File: config.mk
export PLATFORM = ihp-sg13g2
export DESIGN_NAME = regbank_scheduler
export DESIGN_NICKNAME = d
export VERILOG_FILES = /design/src/rtl/regbank_scheduler.sv
export SDC_FILE = /design/constraint.sdc
export NUM_CORES = 1
export LEC_CHECK = 0
export ABC_AREA = 1
export BUFFER_PORTS_ARGS = -buffer_cell sg13g2_buf_2
export CAP_MARGIN = 20
export CORE_ASPECT_RATIO = 1.2
export CORE_MARGIN = 20
export CORE_UTILIZATION = 45
export CTS_CLUSTER_SIZE = 6
export DETAILED_ROUTE_END_ITERATION = 10
export PLACE_DENSITY = 0.8
export SKIP_CTS_REPAIR_TIMING = 1
export SLEW_MARGIN = 40
export SYNTH_ARGS = -nofsm -noshare
export SYNTH_HDL_FRONTEND = slang
export SYNTH_SLANG_ARGS = --single-unit
File: constraint.sdc
create_clock -name clk -period 1.5 [get_ports clk]
set_clock_uncertainty 0.15 [all_clocks]
set_input_delay 0.375 -clock clk [delete_from_list [all_inputs] [get_ports clk]]
set_output_delay 0.375 -clock clk [all_outputs]
set_load 0.005 [all_outputs]
File: src/rtl/regbank_scheduler.sv
// Register-bank port owner: clears the bank after reset or on request, then arbitrates
// writeback, PC update and debug reads onto the single write port and the user read port.
module regbank_scheduler #(
  parameter int NREG       = 16,
  parameter int AW         = 4,
  parameter int DW         = 16,
  parameter int PC_IDX     = 0,
  parameter int STARVE_MAX = 3
) (
  input  logic          clk,
  input  logic          rst,
  input  logic          clr_req,
  output logic          busy,
  input  logic          wb_req,
  input  logic [AW-1:0] wb_reg,
  input  logic [DW-1:0] wb_data,
  output logic          wb_gnt,
  input  logic          pc_req,
  input  logic [DW-1:0] pc_data,
  output logic          pc_gnt,
  input  logic          dbg_req,
  input  logic [AW-1:0] dbg_reg,
  output logic          dbg_gnt,
  output logic          dbg_valid,
  output logic [DW-1:0] dbg_data,
  input  logic [DW-1:0] user_out,
  output logic          wr_en,
  output logic [AW-1:0] wr_reg,
  output logic [DW-1:0] wr_data,
  output logic          pc_inc,
  output logic [DW-1:0] pc_data_in,
  output logic [AW-1:0] user_in
);

  localparam int SW = $clog2(STARVE_MAX + 1);

  // Handshake: a transfer happens at the rising edge where req && gnt are both high;
  // a requester holds req and its payload stable until it sees gnt. Grants are combinational.

  typedef enum logic {S_CLEAR, S_RUN} main_state_t;
  typedef enum logic [1:0] {D_IDLE, D_ADDR, D_WAIT} dbg_state_t;

  // State kept as plain named signals so checkers can bind to them directly.
  main_state_t   main_state;
  dbg_state_t    dbg_state;
  logic [AW-1:0] idx;
  logic [SW-1:0] starve;

  logic run_open;
  logic pc_forced;

  assign busy      = (main_state == S_CLEAR);
  // A clear request in RUN pre-empts every requester in that same cycle.
  assign run_open  = (main_state == S_RUN) && !clr_req;
  assign pc_forced = (starve == SW'(STARVE_MAX)) && pc_req;
  assign wb_gnt    = run_open && wb_req && !pc_forced;
  assign pc_gnt    = run_open && pc_req && (pc_forced || !wb_req);
  assign dbg_gnt   = run_open && dbg_req && (dbg_state == D_IDLE);

  always_ff @(posedge clk) begin
    if (!rst) begin
      main_state <= S_CLEAR;
      idx        <= '0;
      starve     <= '0;
      wr_en      <= 1'b0;
      wr_reg     <= '0;
      wr_data    <= '0;
      pc_inc     <= 1'b0;
      pc_data_in <= '0;
    end else begin
      if (pc_gnt)
        starve <= '0;
      else if (pc_req && (starve != SW'(STARVE_MAX)))
        starve <= starve + 1'b1;

      case (main_state)
        S_CLEAR: begin
          wr_en   <= 1'b1;
          wr_reg  <= idx;
          wr_data <= '0;
          pc_inc  <= 1'b0;
          idx     <= idx + 1'b1;
          if (idx == AW'(NREG - 1)) begin
            main_state <= S_RUN;
            idx        <= '0;
          end
        end
        default: begin
          wr_en  <= wb_gnt;
          pc_inc <= pc_gnt;
          if (wb_gnt) begin
            wr_reg  <= wb_reg;
            wr_data <= wb_data;
          end
          if (pc_gnt)
            pc_data_in <= pc_data;
          if (clr_req) begin
            main_state <= S_CLEAR;
            idx        <= '0;
          end
        end
      endcase
    end
  end

  // Read pipeline: index out at T, bank samples at T+1, capture its result at T+2.
  always_ff @(posedge clk) begin
    if (!rst) begin
      dbg_state <= D_IDLE;
      dbg_valid <= 1'b0;
      dbg_data  <= '0;
      user_in   <= '0;
    end else begin
      dbg_valid <= 1'b0;
      case (dbg_state)
        D_IDLE: begin
          if (dbg_gnt) begin
            user_in   <= dbg_reg;
            dbg_state <= D_ADDR;
          end
        end
        D_ADDR: dbg_state <= D_WAIT;
        D_WAIT: begin
          dbg_data  <= user_out;
          dbg_valid <= 1'b1;
          dbg_state <= D_IDLE;
        end
        default: dbg_state <= D_IDLE;
      endcase
    end
  end

endmodule

## After elaboration in Yosys (flattened, before gate mapping)

Cells that the tools add are included.

| word-level totals | value |
|---|---|
| register bits | 68 |
| input bits | 62 |
| logic and storage cells | 54 |

| cells by class | value |
|---|---|
| add/subtract/negate cells | 2 |
| equality and inequality tests | 8 |
| multiplexer cells | 12 |
| bitwise gates (word level) | 2 |
| reduce and logical (&&, ||, !) cells | 18 |

Operators with widths:

| kind | number |
|---|---|
| $mux 4 | 5 |
| $logic_and 1x1->1 | 9 |
| $ne 2x2->1 const B | 4 |
| $reduce_and 2->1 | 3 |
| $mux 1 | 5 |
| $add 4x1->4 const B | 1 |
| $eq 2x2->1 const B | 2 |
| $eq 4x4->1 const B | 1 |
| $pmux 2 s2 | 1 |
| $logic_not 1->1 | 3 |
| $add 2x1->2 const B | 1 |
| $eq 2x1->1 const B | 1 |
| $logic_not 2->1 | 1 |
| $mux 2 | 1 |
| $not 1->1 | 2 |
| $reduce_or 2->1 | 1 |
| $logic_or 1x1->1 | 1 |

## Depth between registers and ports, before layout

Gate-level depths: netlist of the first run.

| logic depth | value |
|---|---|
| depth in word-level cells | 6 |
| gate-level depth with buffers | 9 |
| gate-level depth less buffers | 8 |

## Worst setup path before layout of the first run

No wires, ideal clock.

| path | value |
|---|---|
| path kind | input port to flip-flop |
| start | input clr_req |
| end | register pc_data_in[6] |
| library setup time | 130 ps |
| data arrival time | 963 ps |
| data required time | 1,220 ps |
| setup slack | 257 ps |
| stages on the path | 8 |
| path through | nor2_2 -> inv_2 -> nor2_2 -> nand2_2 -> nor2_2 -> buf_8 -> nand2_2 -> o21ai_1 |

| between the ends | value |
|---|---|
| word-level cells in the longest chain between the ends | 5 |

RTL lines:

| element | line | text |
|---|---|---|
| from (decl) | 12 | `input logic clr_req,` |
| $logic_not 1->1 | 54 | `assign run_open = (main_state == S_RUN) && !clr_req;` |
| $logic_and 1x1->1 | 54 |  |
| $logic_and 1x1->1 (2 in a row) | 57 | `assign pc_gnt = run_open && pc_req && (pc_forced \|\| !wb_req);` |
| $reduce_and 2->1 (no line) | -- |  |
| to (signal assigned) | 96 | `pc_data_in <= pc_data;` |
| to (decl) | 31 | `output logic [DW-1:0] pc_data_in,` |

Every way passes these cells.
A chain may end at the register's enable or synchronous reset.

## Worst setup path after layout of the first run

| path | value |
|---|---|
| start | register main_state |
| end | output wb_gnt |

| between the ends | value |
|---|---|
| word-level cells in the longest chain between the ends | 3 |

RTL lines:

| element | line | text |
|---|---|---|
| from (decl) | 44 | `main_state_t main_state;` |
| from (signal assigned) | 62 | `main_state <= S_CLEAR;` |
| from (signal assigned) | 84 | `main_state <= S_RUN;` |
| from (signal assigned) | 98 | `main_state <= S_CLEAR;` |
| $logic_and 1x1->1 | 54 |  |
| $logic_and 1x1->1 (2 in a row) | 56 | `assign wb_gnt = run_open && wb_req && !pc_forced;` |
| to (decl) | 17 | `output logic wb_gnt,` |

Every way passes these cells.

==> metrics.yaml, run 1 <==
floorplanning:
  n_tap_cell: 0
  start_util_pct: 47.2
  core_sq_um: 11200
  die_h_um: 159
  io_pins: 125
  die_x_um: 139
  dieArea_sq_um: 22100
  num_rows: 30
pwr:
  p_leak_uw: 0.273
  ir_worst_vdd_mv: 7.45
  p_per_area_nw_per_um2: 519
final_layout:
  fillers: 559
  mostFrequentLayoutCell: "buf_2"
  fin_cells: 550
  nNetsFinal: 602
  final_cell_mix: "128 x buf_2, 72 x inv_1, 68 x tiehi"
  antennaDiodeCount: 0
  drive_gt1_share_pct: 30.9
  synthToLayoutAreaGrowth_pct: 42.7
  reg_top3: "dbg_data x16, pc_data_in x16, wr_data x16"
setup_path:
  cp_max_fo: 5
  end_kind: "primary output"
  start_kind: "flip-flop"
  r2r_slack_ns: 0.13
  cp.arrival_ns: 1.02
  path_class: "reg2out"
  ff2ff_path_depth: 8
  cp.required_ns: 0.97
clock_network:
  clock-sinks: 68
  cts_tree: "built"
  h-tree-depth: 4
  clock_latency_ns: 0.33
  numCtsBuffers: 17
  clockBufferDepth: 2
  clockRootBuffer: "buf_4"
  path_clk_slew_ns: 0.03
drt:
  ant_nets: 0
  dr_total_vias: 2553
  vias_per_cell: 4.64
  drt_iter0_drc: 110
  wl_mm: 11.8
  drt-pass1-iter-count: 4
  wl_per_cell_um: 21.4
  route.detailed.drc: 0
logic_synthesis:
  synth_seq_cells: 68
  syn-instance-count: 310
  ys.warnings.count: 1
  synth_sequential_area_ratio_pct: 62.9
  netlist_area_sq_um: 5300
  avgSynthCellArea_sq_um: 17.1
  ys_types: 20
placed_design:
  dp.cells: 512
  routabilityCongestion: 0.567
  port_buffers: 124
  place_hpwl_mm: 9.54
  dp_slack_ns: 0.0417
grt:
  grt_pass1_vias: 2731
  grt_util_all_layers_pct: 7.31
  grt_pass1_wl_mm: 17.6
  grt_max_degree: 17
  overflow: 0
  antenna_found_initial: 0
timing:
  holdWs_ns: 0.0564
  slew_headroom_pct: 90.0
  setup_violations: 3
  setup_slack_ns: -0.0447
  max_freq_mhz: 647
  worst_slew_pin_slew_ns: 0.251
  finalCritPeriodShare_pct: 103
  finalCriticalPeriod_ns: 1.54
  hold_violations: 0
  drv_fanout: 1
  rsz0062_at_grt: "true"
  finalMaxSlewViolations: 0
status:
  status: "finished with violations"
  violations: "fanout limit, setup timing"
worst_hold_path:
  hold_class: "in2reg"
  worstHoldPathCells: 3
run:
  max_cap_violations: 0
-- final timing paths --
| kind | from | end |
|---|---|---|
| hold / removal | pc_data[13] | pc_data_in[13]$_SDFFE_PN0P_ |
| hold reg to reg | dbg_state[1]$_SDFFE_PN0P_ | dbg_state[1]$_SDFFE_PN0P_ |
| setup / recovery | main_state$_SDFF_PN0_ | wb_gnt |
| setup reg to reg | main_state$_SDFF_PN0_ | wr_data[1]$_SDFFE_PN0P_ |
-- area by class of cell --
| class | count | area (sq um) | area share, % |
|---|---|---|---|
| clock buffers | 17 | 392 | 5.18 |
| clock inverters | 12 | 65.3 | 0.864 |
| inverters | 64 | 367 | 4.85 |
| multi-input cells | 162 | 1460 | 19.3 |
| flip-flops and latches | 68 | 3330 | 44.1 |
| tie cells | 68 | 494 | 6.53 |
| repair buffers | 159 | 1450 | 19.2 |
-- per-layer routing --
layer / vias to the layer above / wire, um / GRT usage [%]
Metal4: 0 / 97 / 0
Metal3: 14 / 5230 / 11.6
Metal1: 1449 / - / -
Metal5: - / 0 / 0
Metal2: 1090 / 6430 / 18.4
-- stage by stage --
step	area, sq um	power [uW]	TNS, ns	utilization (%)
CTS	7470	3960	-0.406	66.6
floorplan	5780	2550	0	-
finish	7560	3930	-0.0826	67.4
global route	7560	4050	-0.321	67.4
detailed placement	7010	2620	0	62.5
global placement	7010	2620	0	62.5
-- power by group --
| group | internal, uW | total, uW | switching, uW |
|---|---|---|---|
| combinational | 57.6 | 125 | 67.5 |
| sequential | 2470 | 2480 | 6.89 |
| clock | 826 | 1330 | 500 |
| total | 3350 | 3930 | 574 |
-- cells in the mapped netlist, drive strengths merged --
master | instances | area share [%]
mux2 | 1 | 0.34
nand2 | 29 | 4.7
inv | 64 | 6.8
a21o | 1 | 0.24
dfrbpq | 68 | 63
buf | 15 | 2.5
xnor2 | 1 | 0.27
nor3 | 8 | 1.4
nor2 | 16 | 2.5
tiehi | 1 | 0.14
a22oi | 1 | 0.20
nand3 | 7 | 1.2
a21oi | 44 | 7.5
o21ai | 54 | 9.2
-- worst max-delay path: stages (launching register included) --
cell	delay [ns]
dfrbpq_2	0.23
inv_8	0.04
nor2_2	0.10
nand3_1	0.17
inv_2	0.07
buf_8	0.08
-- kinds of logic after synthesis --
group / Yosys count / synth area share, %
compound gates: 100 / 17.2
flops: 68 / 62.9
simple gates: 60 / 9.76
buf+inv: 79 / 9.38
xor+xnor: 1 / 0.274
other cells: 1 / 0.137
mux: 1 / 0.342
Note: power is estimated with default switching activity, not from simulation.
==> run 2, diff against run 1 <==
Settings changed: CTS_BUF_LIST from default to sg13g2_buf_8.
Clock period 1.5 ns to 2 ns, I/O delays scaled along.
==> metrics.yaml, run 2 (synthesis gave the netlist of run 1 again) <==
status:
  status: "finished with violations"
  violations: "fanout limit"
setup_path:
  path_cells: "buf_2 -> nor2_2 -> nand3_1 -> inv_1 -> buf_2"
  cp.arrival_ns: 1.12
  start_kind: "input port"
  cp.required_ns: 1.35
  path_common_cell: "buf_2"
  path_buf_inv: 3
  path_class: "in2out"
  crit_family: "simple AND/OR/NAND/NOR gates"
  end_kind: "primary output"
  cpPeakStageDelay_ns: 0.23
  crit_slowest_cell: "nand3_1"
  cp_max_fo: 6
drt:
  dr_total_vias: 2555
  routed-wl-metal4_um: 143
  wl_mm: 11.5
  metal2_length_mm: 6.20
  wl_per_cell_um: 21.4
  ant_nets: 0
  route.detailed.drc: 0
  drt_iter0_drc: 100
  route.metal3.wl_mm: 5.15
  vias_per_cell: 4.76
  drt-pass1-iter-count: 4
timing:
  drv_fanout: 1
  rsz0062_at_grt: "false"
  slew_headroom_pct: 91.3
  holdWs_ns: 0.109
  setup_violations: 0
  finalCritPeriodShare_pct: 88.4
  max_freq_mhz: 565
  finalMaxSlewViolations: 0
  tns_ns: 0
  hold_violations: 0
  finalCriticalPeriod_ns: 1.77
  worst_slew_pin_slew_ns: 0.219
floorplanning:
  dieArea_sq_um: 22100
  core_sq_um: 11200
  n_tap_cell: 0
  die_x_um: 139
  num_rows: 30
  io_pins: 125
  start_util_pct: 47.2
  die_h_um: 159
grt:
  grt_util_all_layers_pct: 7.20
  grt_pass1_vias: 2595
  antenna_found_initial: 0
  grt_max_degree: 17
  grt_pass1_wl_mm: 17.3
  overflow: 0
placed_design:
  port_buffers: 124
  routabilityCongestion: 0.559
  place_hpwl_mm: 9.45
  place_area_sq_um: 6940
worst_hold_path:
  hold_class: "reg2reg"
pwr:
  seqPwrFrac_pct: 62.6
  p_comb_share_pct: 3.1
  swShare_pct: 14.7
  ir_worst_vdd_mv: 8.21
  p_clk_share_pct: 34.3
  p_per_area_nw_per_um2: 401
  p_sw_uw: 438
  p_leak_uw: 0.278
  internal-power_uw: 2530
final_layout:
  antennaDiodeCount: 0
  final_area_sq_um: 7400
  final_cell_mix: "125 x buf_2, 74 x inv_1, 68 x dfrbpq_1, 68 x tiehi, 54 x o21ai_1"
  reg_top3: "dbg_data x16, pc_data_in x16, wr_data x16"
  nNetsFinal: 589
  synthToLayoutAreaGrowth_pct: 39.7
  mostFrequentLayoutCell: "buf_2"
  drive_gt1_share_pct: 29.6
clock_network:
  clockRootBuffer: "buf_8"
  h-tree-depth: 4
  clock-sinks: 68
  numCtsBuffers: 17
  clock_latency_ns: 0.22
  clockBufferDepth: 2
  path_clk_slew_ns: 0.03
  cts_tree: "built"
run:
  max_cap_violations: 0
## run 2: power by group through the flow
stage,Clock (uW),Sequential [uW],Combinational (uW)
finish,1020,1860,92.8
floorplan,0,1870,38.1
CTS,1040,1860,90.2
detailed placement,0,1870,89.8
global placement,0,1870,88.0
global route,1090,1860,104
## run 2: metrics by stage
step                      util [%]  setup WS (ns)  total power [uW]  std cells
after floorplan                  -          0.513              1910        377
after global placement        61.9          0.252              1960        508
after detailed placement      61.9          0.222              1960        508
after CTS                     66.0          0.221              2990        537
after global routing          66.0          0.157              3050        537
final                         66.0          0.232              2970        537
## run 2: path summary, 6_finish.rpt
check             slack (ns)  cells after the start                   endpoint                      start
setup / recovery        0.23                      5                     wb_gnt                    clr_req
hold / removal          0.11                      1  dbg_state[1]$_SDFFE_PN0P_  dbg_state[1]$_SDFFE_PN0P_
setup reg to reg        0.60                      7   wr_data[12]$_SDFFE_PN0P_      main_state$_SDFF_PN0_
hold reg to reg         0.11                      1  dbg_state[1]$_SDFFE_PN0P_  dbg_state[1]$_SDFFE_PN0P_
## run 2: layout make-up
class	instances	area, sq um
clock buffer	17	401
clock inverter	12	65.3
fill	581	3810
inverter	64	363
multi-input combinational	162	1460
sequential	68	3330
tie	68	494
timing repair buffer	146	1290
## run 2: per-layer routing
metal,global-route usage (%),share of wire [%],up-vias
Metal1,-,-,1415
Metal4,0,1.2,0
Metal2,18.5,54,1107
Metal3,11.1,45,33
Metal5,0,0,-
==> run 3, diff against run 2 <==
Settings changed: CTS_BUF_LIST sg13g2_buf_8 to sg13g2_buf_16, GPL_TIMING_DRIVEN from default to 0.
==> metrics.yaml, run 3 (synthesis gave the netlist of run 1 again) <==
final_layout:
  final_cell_mix: "128 x buf_2, 74 x inv_1, 68 x dfrbpq_1, 68 x tiehi, 54 x o21ai_1"
  synthToLayoutAreaGrowth_pct: 48.2
  nNetsFinal: 597
  final_area_sq_um: 7850
  reg_top3: "dbg_data x16, pc_data_in x16, wr_data x16"
  antennaDiodeCount: 0
  utilization_pct: 70.0
  drive_gt1_share_pct: 29.9
  mostFrequentLayoutCell: "buf_2"
pwr:
  p_leak_uw: 0.263
  p_sw_uw: 533
  p_per_area_nw_per_um2: 468
  swShare_pct: 14.5
  p_comb_share_pct: 2.6
  seqPwrFrac_pct: 50.6
  internal-power_uw: 3140
  p_clk_share_pct: 46.8
  finalPower_uw: 3670
  ir_worst_vdd_mv: 5.75
setup_path:
  crit_slowest_cell: "buf_1"
  path_class: "in2out"
  reg2reg_to: "pc_data_in[12]$_SDFFE_PN0P_"
  end_kind: "primary output"
  path_cells: "buf_2 -> nor2_2 -> nand3_1 -> buf_2 -> buf_1 -> inv_1 -> buf_2"
  r2r_slack_ns: 0.37
  path_common_cell: "buf_2"
  cp_max_fo: 8
  ff2ff_path_depth: 10
  cp.required_ns: 1.35
  r2r_start: "main_state$_SDFF_PN0_"
  cpPeakStageDelay_ns: 0.14
  cp.arrival_ns: 1.22
  start_kind: "input port"
floorplanning:
  start_util_pct: 47.2
  io_pins: 125
  n_tap_cell: 0
  num_rows: 30
  die_x_um: 139
  die_h_um: 159
  core_sq_um: 11200
  dieArea_sq_um: 22100
timing:
  hold_violations: 0
  tns_ns: 0
  drv_fanout: 1
  holdWs_ns: 0.112
  finalCriticalPeriod_ns: 1.87
  finalCritPeriodShare_pct: 93.4
  setup_violations: 0
  max_freq_mhz: 536
  finalMaxSlewViolations: 0
  worst_slew_pin_slew_ns: 0.248
  slew_headroom_pct: 90.1
  rsz0062_at_grt: "false"
grt:
  grt_util_all_layers_pct: 7.54
  grt_pass1_wl_mm: 18.2
  use_metal3_pct: 11.5
  grt_busiest_layer: "Metal2"
  grt_pass1_vias: 2645
  overflow: 0
  metal2_usage_pct: 19.5
  grt_max_degree: 17
  antenna_found_initial: 0
  grtUsagemetal4_pct: 0.0621
clock_network:
  clockRootBuffer: "buf_16"
  clock_latency_ns: 0.21
  cts_tree: "built"
  clockBufferDepth: 2
  clock-sinks: 68
  h-tree-depth: 4
  numCtsBuffers: 17
  path_clk_slew_ns: 0.02
placed_design:
  place_area_sq_um: 7020
  routabilityCongestion: 0.568
  port_buffers: 123
  place_hpwl_mm: 9.91
drt:
  dr_total_vias: 2682
  drt-pass1-iter-count: 4
  wl_mm: 12.2
  drt_iter0_drc: 139
  wl_per_cell_um: 22.3
  ant_nets: 0
  vias_per_cell: 4.92
  route.detailed.drc: 0
status:
  status: "finished with violations"
  violations: "fanout limit"
worst_hold_path:
  worstHoldPathCells: 1
  hold_start: "dbg_state[1]$_SDFFE_PN0P_"
  holdPathEnd: "dbg_state[1]$_SDFFE_PN0P_"
  hold_class: "reg2reg"
run:
  max_cap_violations: 0
-- run 3: changes by cell type in the layout (fill, tap and decap cells not counted), sizes merged --
cell / delta
buf: +8
-- run 3: how the worst max path moves through the flow --
stage,from,end,slack (ns),cells past startpoint
6_report,clr_req,wb_gnt,0.13,7
3_5_place_dp,clr_req,wb_gnt,0.12,7
3_3_place_gp,clr_req,wb_gnt,0.25,6
5_1_grt,clr_req,wb_gnt,0.05,7
2_1_floorplan,clr_req,wb_gnt,0.51,4
4_1_cts,clr_req,wb_gnt,0.12,7
-- run 3: metal layers --
metal | wire [um] | share of wire (%)
Metal4 | 285 | 2.3
Metal3 | 5320 | 44
Metal5 | 0 | 0
Metal2 | 6560 | 54
-- run 3: critical path, delay by kind of cell --
family        cells  cell delay, ns
buf+inv           5            0.50
simple gates      2            0.22
-- run 3: layout make-up --
cell class / count / area (sq um)
repair buffers: 139 / 1230
plain buffers: 15 / 134
clock buffers: 17 / 771
tie cells: 68 / 494
flip-flops and latches: 68 / 3330
multi-input cells: 162 / 1460
inverters: 64 / 363
clock inverters: 12 / 65.3
fillers: 552 / 3360
-- run 3: power groups by stage --
stage          logic [uW]  clock network [uW]  registers (uW)
2_1_floorplan        38.1                   0            1870
3_3_place_gp         86.2                   0            1870
3_5_place_dp         91.8                   0            1870
4_1_cts              92.5                1740            1860
5_1_grt               105                1800            1860
6_report             95.0                1720            1860
-- run 3: stage by stage --
step | std cells | worst slack (ns)
after floorplan | 377 | 0.513
after global placement | 500 | 0.251
after detailed placement | 516 | 0.123
after CTS | 545 | 0.118
after global routing | 545 | 0.0514
final | 545 | 0.133
